## src/rtl/prio_encoder_rr.sv

```systemverilog
// prio_encoder_rr: priority encoder with selectable fixed / round-robin arbitration and a
// single registered output stage under valid/ready handshaking (1-cycle latency).
//
// Ports:
//   i_clk          clock, all state on rising edge
//   i_rst          synchronous active-high reset
//   i_req[N-1:0]   request vector, bit k = request k
//   i_rr_en        0 = fixed priority (bit N-1 highest), 1 = round-robin
//   i_in_valid     i_req/i_rr_en valid this cycle
//   o_in_ready     block can accept a request this cycle
//   o_out_valid    result registers hold an unconsumed result
//   i_out_ready    consumer takes the result this cycle
//   o_out_idx      granted index (0 when no request)
//   o_out_onehot   one-hot of granted index, all-zero when no request
//   o_out_none     accepted request vector was all-zero
module prio_encoder_rr #(
  parameter int unsigned N = 8,
  parameter int unsigned W = 3
) (
  input  logic         i_clk,
  input  logic         i_rst,
  input  logic [N-1:0] i_req,
  input  logic         i_rr_en,
  input  logic         i_in_valid,
  output logic         o_in_ready,
  output logic         o_out_valid,
  input  logic         i_out_ready,
  output logic [W-1:0] o_out_idx,
  output logic [N-1:0] o_out_onehot,
  output logic         o_out_none
);

  if (N < 2 || W != $clog2(N)) begin : g_bad_param
    $error("prio_encoder_rr: N must be >= 2 and W must equal clog2(N)");
  end

  logic         r_valid;
  logic [W-1:0] r_idx;
  logic [N-1:0] r_onehot;
  logic         r_none;
  logic [W-1:0] r_ptr;

  logic         w_accept;
  logic [W-1:0] w_start;
  logic [W-1:0] w_pos;
  logic         w_found;
  logic [W-1:0] w_grant;
  logic [N-1:0] w_onehot;
  logic [W-1:0] w_ptr_next;

  assign o_in_ready = !r_valid || i_out_ready;
  assign w_accept   = i_in_valid && o_in_ready;

  // Fixed priority is round-robin with the search starting at N-1, which also makes the
  // reset pointer (N-1) grant identically to fixed mode.
  assign w_start = i_rr_en ? r_ptr : W'(N - 1);

  // Descending search from w_start, wrapping modulo N; first set request wins.
  always_comb begin
    int s;
    int p;
    w_found = 1'b0;
    w_grant = '0;
    w_pos   = '0;
    s       = int'(w_start);
    for (int i = 0; i < int'(N); i++) begin
      p     = (s >= i) ? (s - i) : (s + int'(N) - i);
      w_pos = W'(p);
      if (!w_found && i_req[w_pos]) begin
        w_found = 1'b1;
        w_grant = w_pos;
      end
    end
  end

  always_comb begin
    w_onehot = '0;
    for (int k = 0; k < int'(N); k++) begin
      w_onehot[k] = w_found && (w_grant == W'(k));
    end
  end

  // Pointer moves just below the winner so the winner becomes lowest priority next time.
  assign w_ptr_next = (w_grant == '0) ? W'(N - 1) : (w_grant - W'(1));

  always_ff @(posedge i_clk) begin
    if (i_rst) begin
      r_valid  <= 1'b0;
      r_idx    <= '0;
      r_onehot <= '0;
      r_none   <= 1'b0;
      r_ptr    <= W'(N - 1);
    end else if (w_accept) begin
      r_valid  <= 1'b1;
      r_idx    <= w_grant;
      r_onehot <= w_onehot;
      r_none   <= !w_found;
      if (i_rr_en && w_found) begin
        r_ptr <= w_ptr_next;
      end
    end else if (i_out_ready) begin
      r_valid <= 1'b0;
    end
  end

  assign o_out_valid  = r_valid;
  assign o_out_idx    = r_idx;
  assign o_out_onehot = r_onehot;
  assign o_out_none   = r_none;

endmodule
```

## config.mk

```make
export PLATFORM = asap7
export DESIGN_NAME = prio_encoder_rr
export DESIGN_NICKNAME = d
export VERILOG_FILES = /design/src/rtl/prio_encoder_rr.sv
export SDC_FILE = /design/constraint.sdc
export NUM_CORES = 1
export LEC_CHECK = 0
export BUFFER_PORTS_ARGS = -buffer_cell BUFx2_ASAP7_75t_R
export CAP_MARGIN = 20
export CORE_UTILIZATION = 53
export CORNER = TC
export CTS_CLUSTER_SIZE = 12
export DETAILED_ROUTE_END_ITERATION = 12
export HOLD_SLACK_MARGIN = 3.0
export PLACE_DENSITY = 0.88
export SLEW_MARGIN = 20
export SYNTH_ARGS = -nofsm -noshare
export SYNTH_HDL_FRONTEND = slang
export SYNTH_SLANG_ARGS = --single-unit
```

## constraint.sdc

```tcl
# times in ps, capacitances in fF
create_clock -name i_clk -period 420 [get_ports i_clk]
set_clock_uncertainty 10 [all_clocks]
set_input_delay 21 -clock i_clk [delete_from_list [all_inputs] [get_ports i_clk]]
set_output_delay 21 -clock i_clk [all_outputs]
set_load 10 [all_outputs]
```

==> out/metrics.yaml, run 1 <==
grt_pass1_wl_um: 1190
place_congestion: 0.511
slew_headroom: 0.799
crit_type: "reg -> reg"
min-delay-start: "i_rst"
worstPathRequired_ps: 455
post-route-util: 0.762
intPower_uw: 142
ff_latch_area_um2: 4.68
switchingPower_uw: 103
worstPathArrival_ps: 514
finalCritPeriodShare: 1.14
grt-ovfl-total: 0
drt_iter0_markers: 50
p_clk_frac: 0.109
cp_cell_sequence: "BUFx6f, XOR2x2, AO221x1, OA211x2, AO21x1, OR5x2, OR3x2, OAI21x1, AO21x2, BUFx3, NOR2x1, OA211x2"
avgSynthCellArea_um2: 0.116
netlist_instances: 228
dp.cells: 353
synth_seq_cells: 16
whs_path_depth: 3
num_vias: 2812
synthFlopType: "DFFHQNx1"
synth_cell_types: 45
io_buffers: 26
r2r_setup_slack_ps: -59
critPathSlowestCell: "DFFHQNx1"
switching_share: 0.420
slew_violations: 0
antenna_left: 0
cts_sinks: 16
start_util: 0.559
finalSetupViolations: 15
most-common-layout-cells: "63 x BUFx3, 32 x BUFx2, 23 x INVx1, 19 x AND2x2, 18 x AO21x1"
rr_worst_depth: 12
cts_tree: "built"
reg2reg_to: "r_ptr[2]"
grt_usage: 0.116
path_delay_family: "compound AO/OA/AOI/OAI gates"
io-pin-count: 27
rr_startpoint: "r_ptr[0]"
cp-startpoint: "r_ptr[0]"
htreeDepth: 1
path_buf_inv: 2
finalWorstSetupSlack_ps: -58.5
start_kind: "flop"
grt_max_degree: 13
min_period_ps: 479
rsz0062_at_grt: "yes"
fmax_mhz: 2090
p_leak_uw: 0.0359
num_rows: 25
hold_violations: 0
diodes: 0
routed_wl_um: 746
nets: 335
drive_above_1_share: 0.533
max_cap_viol_count: 0
cpPeakStageDelay_ps: 67
via_per_inst: 7.58
cts_made_buffers: 3
root_buffer: "BUFx2"
syn_area_um2: 26.5
drc_errors: 0
crit_path_end_kind: "flop"
violations: "setup timing"
grt_pass1_vias: 2585
die_w_um: 9.07
wl_per_cell_um: 2.01
p_comb_frac: 0.668
min_to: "o_out_onehot[6]"
die_y_um: 9.07
cts_buffer_depth: 2
cpMostUsedCell: "OA211x2"
hold_class: "in -> reg"
drtPass1Iterations: 4
syn_to_final_growth_pct: 36.2
die_area_um2: 82.2
worstPathMaxFanout: 8
status: "complete, but fails checks"
power_density_nw_per_um2: 6770
syn-num-nets: 241
n_fill_cell: 200
dp_slack_ps: -59.0
hpwl_um: 518
clk_pin_slew_ps: 29
yosys_warnings: 1
p_total_uw: 244
stdcell_count: 371
ir_worst_vdd_mv: 1.50
core_area_um2: 47.4
mostFrequentLayoutCell: "BUFx3"
multi_input_area_um2: 19.8
worstMarginPinSlew_ps: 64.3
ys_seq_area_frac: 0.176
clkLatencyLatePin_ps: 45
async_reset_ff_frac: 0
seq_power_share: 0.223
synth_stat cells, types with 4 or more instances:
cell | count | area [um^2]
AND2x2 | 20 | 1.75
AND3x1 | 12 | 1.05
AO21x1 | 19 | 1.66
AO221x1 | 5 | 0.729
AO32x1 | 6 | 0.700
AOI21x1 | 16 | 1.87
BUFx2 | 4 | 0.292
BUFx4f | 4 | 0.467
DFFHQNx1 | 16 | 4.67
INVx1 | 24 | 1.05
NAND2x1 | 18 | 1.57
NOR2x1 | 6 | 0.525
OA211x2 | 9 | 1.05
OA21x2 | 5 | 0.510
OAI21x1 | 4 | 0.467
OR3x1 | 12 | 1.05
stage by stage:
| step | setup TNS, ps | cell area [um^2] | hold WS, ps |
|---|---|---|---|
| after floorplan | -320 | 26.6 | 37.2 |
| after global placement | -484 | 34.3 | 43.5 |
| after detailed placement | -631 | 34.3 | 44.0 |
| after CTS | -511 | 35.8 | 3.14 |
| after global routing | -750 | 36.1 | 7.96 |
| final | -679 | 36.1 | 8.27 |
registers in the layout, indices dropped and copies added, names as in the netlist:
register,count
o_out_onehot,8
o_out_idx,3
o_out_valid,1
o_out_none,1
r_ptr,3
kinds of logic after synthesis:
group / after synthesis / synth area share
buffers and inverters: 36 / 0.0886
and+or+nand+nor: 88 / 0.323
AOI/OAI and AO/OA: 83 / 0.382
xor gates and xnor gates: 5 / 0.0303
DFF: 16 / 0.176
routing by layer:
layer | track usage | routed length (um) | vias to the layer above
M1 | - | - | 1032
M2 | 0.235 | 233 | 1479
M3 | 0.264 | 397 | 264
M4 | 0.0269 | 94 | 37
M5 | 0.0276 | 20 | 0
M6 | 0 | 0 | 0
M7 | 0 | 0 | -
layout make-up:
class                           instances  area share
Multi-Input combinational cell        177       0.547
Timing Repair Buffer                  100       0.244
Sequential cell                        16       0.130
Tap cell                               50      0.0404
Inverter                               24      0.0295
Clock buffer                            4     0.00929
power by group through the flow:
stage	sequential [uW]	combinational (uW)	clock, uW
final	54.4	163	26.6
after global routing	54.6	167	27.9
after CTS	54.1	157	26.7
after detailed placement	56.1	147	0
after global placement	56.0	144	0
after floorplan	55.0	111	0
tightest hold or removal path, stage by stage:
cell	delay, ps
BUFx2	13
BUFx2	32
AOI21x1	13
how the worst max path moves through the flow:
stage / slack, ps / cells after the start / to
after detailed placement: -59 / 11 / r_ptr[2]
final: -59 / 12 / r_ptr[2]
after CTS: -47 / 13 / r_ptr[2]
after global placement: -47 / 11 / r_ptr[2]
after floorplan: -37 / 12 / o_out_onehot[3]
after global routing: -63 / 12 / r_ptr[2]
repair_timing:
action,in CTS,in global routing
endpoints found under the setup margin,15,15
setup buffers,7,2
gates resized for setup,2,3
hold endpoints to repair,6,1
pin swaps,11,6
cloned,2,0
hold buffers,2,1
(Power assumes the default switching activity.)
==> run 2: changes to the inputs <==
==> constraint.sdc (replaced) <==
# times in ps, capacitances in fF
create_clock -name i_clk -period 420 [get_ports i_clk]
set_clock_uncertainty 10 [all_clocks]
set_input_delay 84 -clock i_clk [delete_from_list [all_inputs] [get_ports i_clk]]
set_output_delay 84 -clock i_clk [all_outputs]
set_load 10 [all_outputs]
==> run 2 against run 1 <==
Routed wire length decreased by 7.4%. Design area increased by 0.36%. The flow still finishes with violations (setup timing). Total power decreased by 0.99%. Count of clock-buffer cells in the layout unchanged. Setup slack improved by 10 ps. Fmax increased by 2.2%. Sequential power about the same. Highest routed layer unchanged. Non-clock buffer count increased by 1. Worst hold slack improved by 48 ps. Die area unchanged. Utilization increased by 0.28 points.
==> out/metrics.yaml, run 2 (synthesis gave the netlist of run 1 again) <==
status: "complete, but fails checks"
violations: "setup timing"
crit_type: "reg -> reg"
grt_pass1_wl_um: 1060  # -11%
crit_path_end_kind: "flop"
mostFrequentLayoutCell: "BUFx3"
worstPathMaxFanout: 6  # -2
switching_share: 0.416  # -0.00398
clk_pin_slew_ps: 29  # about the same
wl_per_cell_um: 1.86  # -7.6%
cp_cell_sequence: "BUFx6f, BUFx6f, AND3x1, AO21x1, OA211x2, AO22x2, OR5x2, OR3x2, OA21x2, AND2x4, OR3x1, OA211x2"
slew_violations: 0  # unchanged
cts_tree: "built"
p_comb_frac: 0.667  # about the same
rsz0062_at_grt: "yes"
ff_latch_area_um2: 4.68  # unchanged
io_buffers: 26  # unchanged
clkLatencyLatePin_ps: 45  # about the same
start_kind: "flop"
drive_above_1_share: 0.537  # +0.00456
start_util: 0.559  # unchanged
die_y_um: 9.07  # unchanged
worstPathRequired_ps: 455  # about the same
p_leak_uw: 0.0357  # -0.51%
holdWs_ps: 55.9  # +47.6 ps
path_buf_inv: 2  # unchanged
slew_headroom: 0.820  # +0.0207
intPower_uw: 141  # -0.31%
grt_usage: 0.102  # -0.0140
via_per_inst: 7.12  # -6.1%
syn_to_final_growth_pct: 36.7
drt_iter0_markers: 75  # +50%
routed_wl_um: 691  # -7.4%
p_clk_frac: 0.108  # about the same
antenna_left: 0  # unchanged
min_period_ps: 468  # -10.4 ps
cts_sinks: 16  # unchanged
hpwl_um: 512  # -1.2%
nets: 336  # +0.30%
hold_buffers: 0  # -2
critPathSlowestCell: "DFFHQNx1"
worstMarginPinSlew_ps: 57.7  # -6.61 ps
num_rows: 25  # unchanged
drc_errors: 0  # unchanged
cts_made_buffers: 3  # unchanged
finalWorstSetupSlack_ps: -48.1  # +10.4 ps
die_w_um: 9.07  # unchanged
power_density_nw_per_um2: 6680  # -1.3%
core_area_um2: 47.4  # unchanged
largest_reg_flops: 8  # unchanged
diodes: 0  # unchanged
cts_buffer_depth: 2  # unchanged
seq_power_share: 0.225  # +0.002
drtPass1Iterations: 4  # unchanged
grt_pass1_vias: 2421  # -6.3%
fmax_mhz: 2140  # +2.2%
n_fill_cell: 181  # -9.5%
grt-ovfl-total: 0  # unchanged
dp.cells: 353  # unchanged
io-pin-count: 27  # unchanged
root_buffer: "BUFx2"
most-common-layout-cells: "69 x BUFx3, 30 x BUFx2, 24 x INVx1, 19 x AND2x2"
path_delay_family: "simple AND/OR/NAND/NOR gates"
multi_input_area_um2: 20.0  # +1.0%
finalCritPeriodShare: 1.11  # -0.0248
hold_class: "in -> reg"
switchingPower_uw: 101  # -1.9%
htreeDepth: 1  # unchanged
finalSetupViolations: 15  # unchanged
die_area_um2: 82.2  # unchanged
stdcell_count: 372  # +0.27%
grt_max_degree: 17  # +4
worstPathArrival_ps: 503  # -11 ps
tns_ps: -568  # +111 ps
ir_worst_vdd_mv: 1.55  # +3.4%
num_vias: 2647  # -5.9%
max_cap_viol_count: 0  # unchanged
hold_violations: 0  # unchanged
cpPeakStageDelay_ps: 65  # about the same
place_congestion: 0.532  # +4.2%
[run 2: routing by layer]
layer	global-route usage	routed length, um
M5	0.0238	18
M7	0	0
M3	0.229	373
M6	0	0
M2	0.211	227
M4	0.0233	72
[run 2: per-stage QoR]
stage                util  cell area (um^2)  power (uW)  worst slack (ps)
global route        0.764              36.2         248             -58.1
floorplan               -              26.7         166             -48.6
global placement    0.722              34.2         198             -72.0
detailed placement  0.722              34.2         201             -80.4
finish              0.764              36.2         242             -48.1
CTS                 0.751              35.6         233             -43.0
[run 2: worst paths after layout]
check | slack [ps] | cells past startpoint | endpoint | start
worst max-delay path | -48 | 12 | r_ptr[2] | r_ptr[0]
worst min register to register | 57 | 2 | o_out_onehot[6] | o_out_onehot[6]
worst max register to register | -48 | 12 | r_ptr[2] | r_ptr[0]
worst min-delay path | 56 | 2 | o_out_onehot[6] | i_rst
[run 2: worst reg2reg max path, delay by kind of cell (launching register included)]
| kind | cells | stage delay (ps) |
|---|---|---|
| buffers and inverters | 2 | 49 |
| AO/OA/AOI/OAI | 5 | 162 |
| AND/OR/NAND/NOR | 5 | 183 |
| flip-flops | 1 | 65 |
[run 2: repair_timing]
item,4_1_cts,5_1_grt
pin swaps,19,6
setup buffers,8,5
cloned,2,0
setup endpoints to repair,15,15
resized for setup,4,3
[run 2: power by group through the flow]
stage          registers (uW)  clock network, uW  logic (uW)
2_1_floorplan            55.0                  0         111
4_1_cts                  54.3               26.0         153
3_3_place_gp             56.0                  0         142
3_5_place_dp             56.1                  0         145
6_report                 54.3               26.1         161
5_1_grt                  54.5               27.3         166
[run 2: cell type report]
type | count | area share
multi-input cells | 177 | 0.551
repair buffers | 101 | 0.241
flip-flops and latches | 16 | 0.129
well taps | 50 | 0.0403
inverters | 24 | 0.0290
clock buffers | 4 | 0.00926
==> run 3: changes to the inputs <==
GPL_TIMING_DRIVEN = 0   (was unset)
==> run 3 against run 2 <==
The run still ends with setup timing unresolved. Flip-flop and latch count unchanged. Via count down 13%. Non-clock buffer count down 50. Routed wire length down 22%. Critical path depth up 1. Clock power up 2%. Utilization down 9.4 points. Count of clock-buffer cells in the layout unchanged. Total power down 8.9%. Critical path type unchanged. Largest power group unchanged.
==> out/metrics.yaml, run 3 (synthesis gave the netlist of run 1 again) <==
largest_reg_flops: 8  # unchanged
rsz0062_at_grt: "yes"
tns_ps: -545  # +22.9 ps
drc_errors: 0  # unchanged
place_congestion: 0.526  # -1.1%
power_density_nw_per_um2: 6930  # +3.8%
worstMarginPinSlew_ps: 69.6  # +11.9 ps
die_y_um: 9.07  # unchanged
cts_sinks: 16  # unchanged
reg2reg_to: "r_ptr[1]"
stdcell_count: 321  # -14%
most-common-layout-cells: "33 x BUFx2, 24 x INVx1, 19 x AND2x2, 18 x NAND2x1, 18 x AO21x1"
syn_to_final_growth_pct: 19.9
io_buffers: 25  # -3.8%
die_w_um: 9.07  # unchanged
holdWs_ps: 55.8  # -0.0493 ps
hold_class: "reg -> reg"
finalCritPeriodShare: 1.11  # -0.00294
r2r_setup_slack_ps: -47  # about the same
grt_pass1_wl_um: 895  # -16%
cts_buffer_depth: 2  # unchanged
nets: 285  # -15%
clkLatencyLatePin_ps: 44  # about the same
start_util: 0.559  # unchanged
ir_worst_vdd_mv: 1.69  # +9.3%
cts_tree: "built"
design_area_um2: 31.8  # -12%
mostFrequentLayoutCell: "BUFx2"
drtPass1Iterations: 4  # unchanged
die_area_um2: 82.2  # unchanged
diodes: 0  # unchanged
grt-ovfl-total: 0  # unchanged
crit_end: "r_ptr[1]"
via_per_inst: 7.18  # +0.91%
antenna_left: 0  # unchanged
io-pin-count: 27  # unchanged
grt_max_degree: 11  # -6
grt_pass1_vias: 2087  # -14%
root_buffer: "BUFx2"
clk_pin_slew_ps: 28  # about the same
core_area_um2: 47.4  # unchanged
drt_iter0_markers: 66  # -12%
cts_made_buffers: 3  # unchanged
worstPathArrival_ps: 502  # about the same
status: "complete, but fails checks"
grt_usage: 0.0842  # -0.0177
worstPathMaxFanout: 8  # +2
dp_slack_ps: -104  # -23.5 ps
placed_cell_area_um2: 30.0  # -12%
start_kind: "flop"
crit_type: "reg -> reg"
p_leak_uw: 0.0283  # -21%
violations: "setup timing"
finalWorstSetupSlack_ps: -46.8  # +1.24 ps
rr_startpoint: "r_ptr[0]"
crit_path_end_kind: "flop"
hold_violations: 0  # unchanged
max_cap_viol_count: 0  # unchanged
htreeDepth: 1  # unchanged
wl_per_cell_um: 1.67  # -10%
dp.cells: 303  # -14%
routed_wl_um: 536  # -22%
slew_headroom: 0.782  # -0.0372
fmax_mhz: 2140  # +0.26%
drive_above_1_share: 0.435  # -0.102
num_vias: 2305  # -13%
num_rows: 25  # unchanged
min_period_ps: 467  # -1.24 ps
cp-startpoint: "r_ptr[0]"
hpwl_um: 422  # -18%
worstPathRequired_ps: 456  # about the same
finalSetupViolations: 15  # unchanged
rr_worst_depth: 13  # +1
slew_violations: 0  # unchanged
-- run 3: area by class of cell --
cell class	count	area [um^2]
Buffer	12	1.50
Clock buffer	4	0.335
Fill cell	260	15.6
Inverter	24	1.05
Multi-Input combinational cell	176	19.6
Sequential cell	16	4.67
Tap cell	50	1.46
Timing Repair Buffer	39	3.21
-- run 3: repair_timing --
action	4_1_cts	5_1_grt
gates cloned	1	0
resized for setup	1	0
setup buffers	9	4
pin swaps	13	9
hold buffers	0	0
setup endpoints to repair	15	15
-- run 3: worst min-delay path by stage --
| stage | from | end | slack [ps] | depth (start not counted) |
|---|---|---|---|---|
| CTS | o_out_onehot[6] | o_out_onehot[6] | 56 | 2 |
| floorplan | o_out_onehot[4] | o_out_onehot[4] | 54 | 2 |
| detailed placement | o_out_onehot[4] | o_out_onehot[4] | 56 | 2 |
| finish | o_out_onehot[4] | o_out_onehot[4] | 56 | 2 |
| global placement | o_out_onehot[4] | o_out_onehot[4] | 56 | 2 |
| global route | o_out_onehot[4] | o_out_onehot[4] | 57 | 2 |
-- run 3: per-stage QoR --
step,util,total power (uW)
3_5_place_dp,0.634,182
4_1_cts,0.663,217
2_1_floorplan,-,166
3_3_place_gp,0.634,181
5_1_grt,0.670,227
6_report,0.670,220
-- run 3: metal layers --
layer | vias up | wire [um] | GRT usage
M7 | - | 0 | 0
M6 | 0 | 0 | 0
M5 | 0 | 15 | 0.0189
M4 | 16 | 60 | 0.0217
M3 | 150 | 263 | 0.165
M2 | 1212 | 197 | 0.201
M1 | 927 | - | -
-- run 3: report_power, final --
group          switching (uW)  internal (uW)
clock network            14.8           11.7
registers                1.66           51.5
logic                    76.6           63.9
-- run 3: worst max-delay path, cell delays in order, from the launching register on --
cell,delay [ps]
DFFHQNx1,58
BUFx6f,24
NAND2x1,15
BUFx6f,25
AO21x1,24
OA211x2,37
AO22x2,33
OR5x2,63
OR3x2,51
NOR2x1,13
OA33x2,33
BUFx6f,20
XNOR2x2,34
OA21x2,24
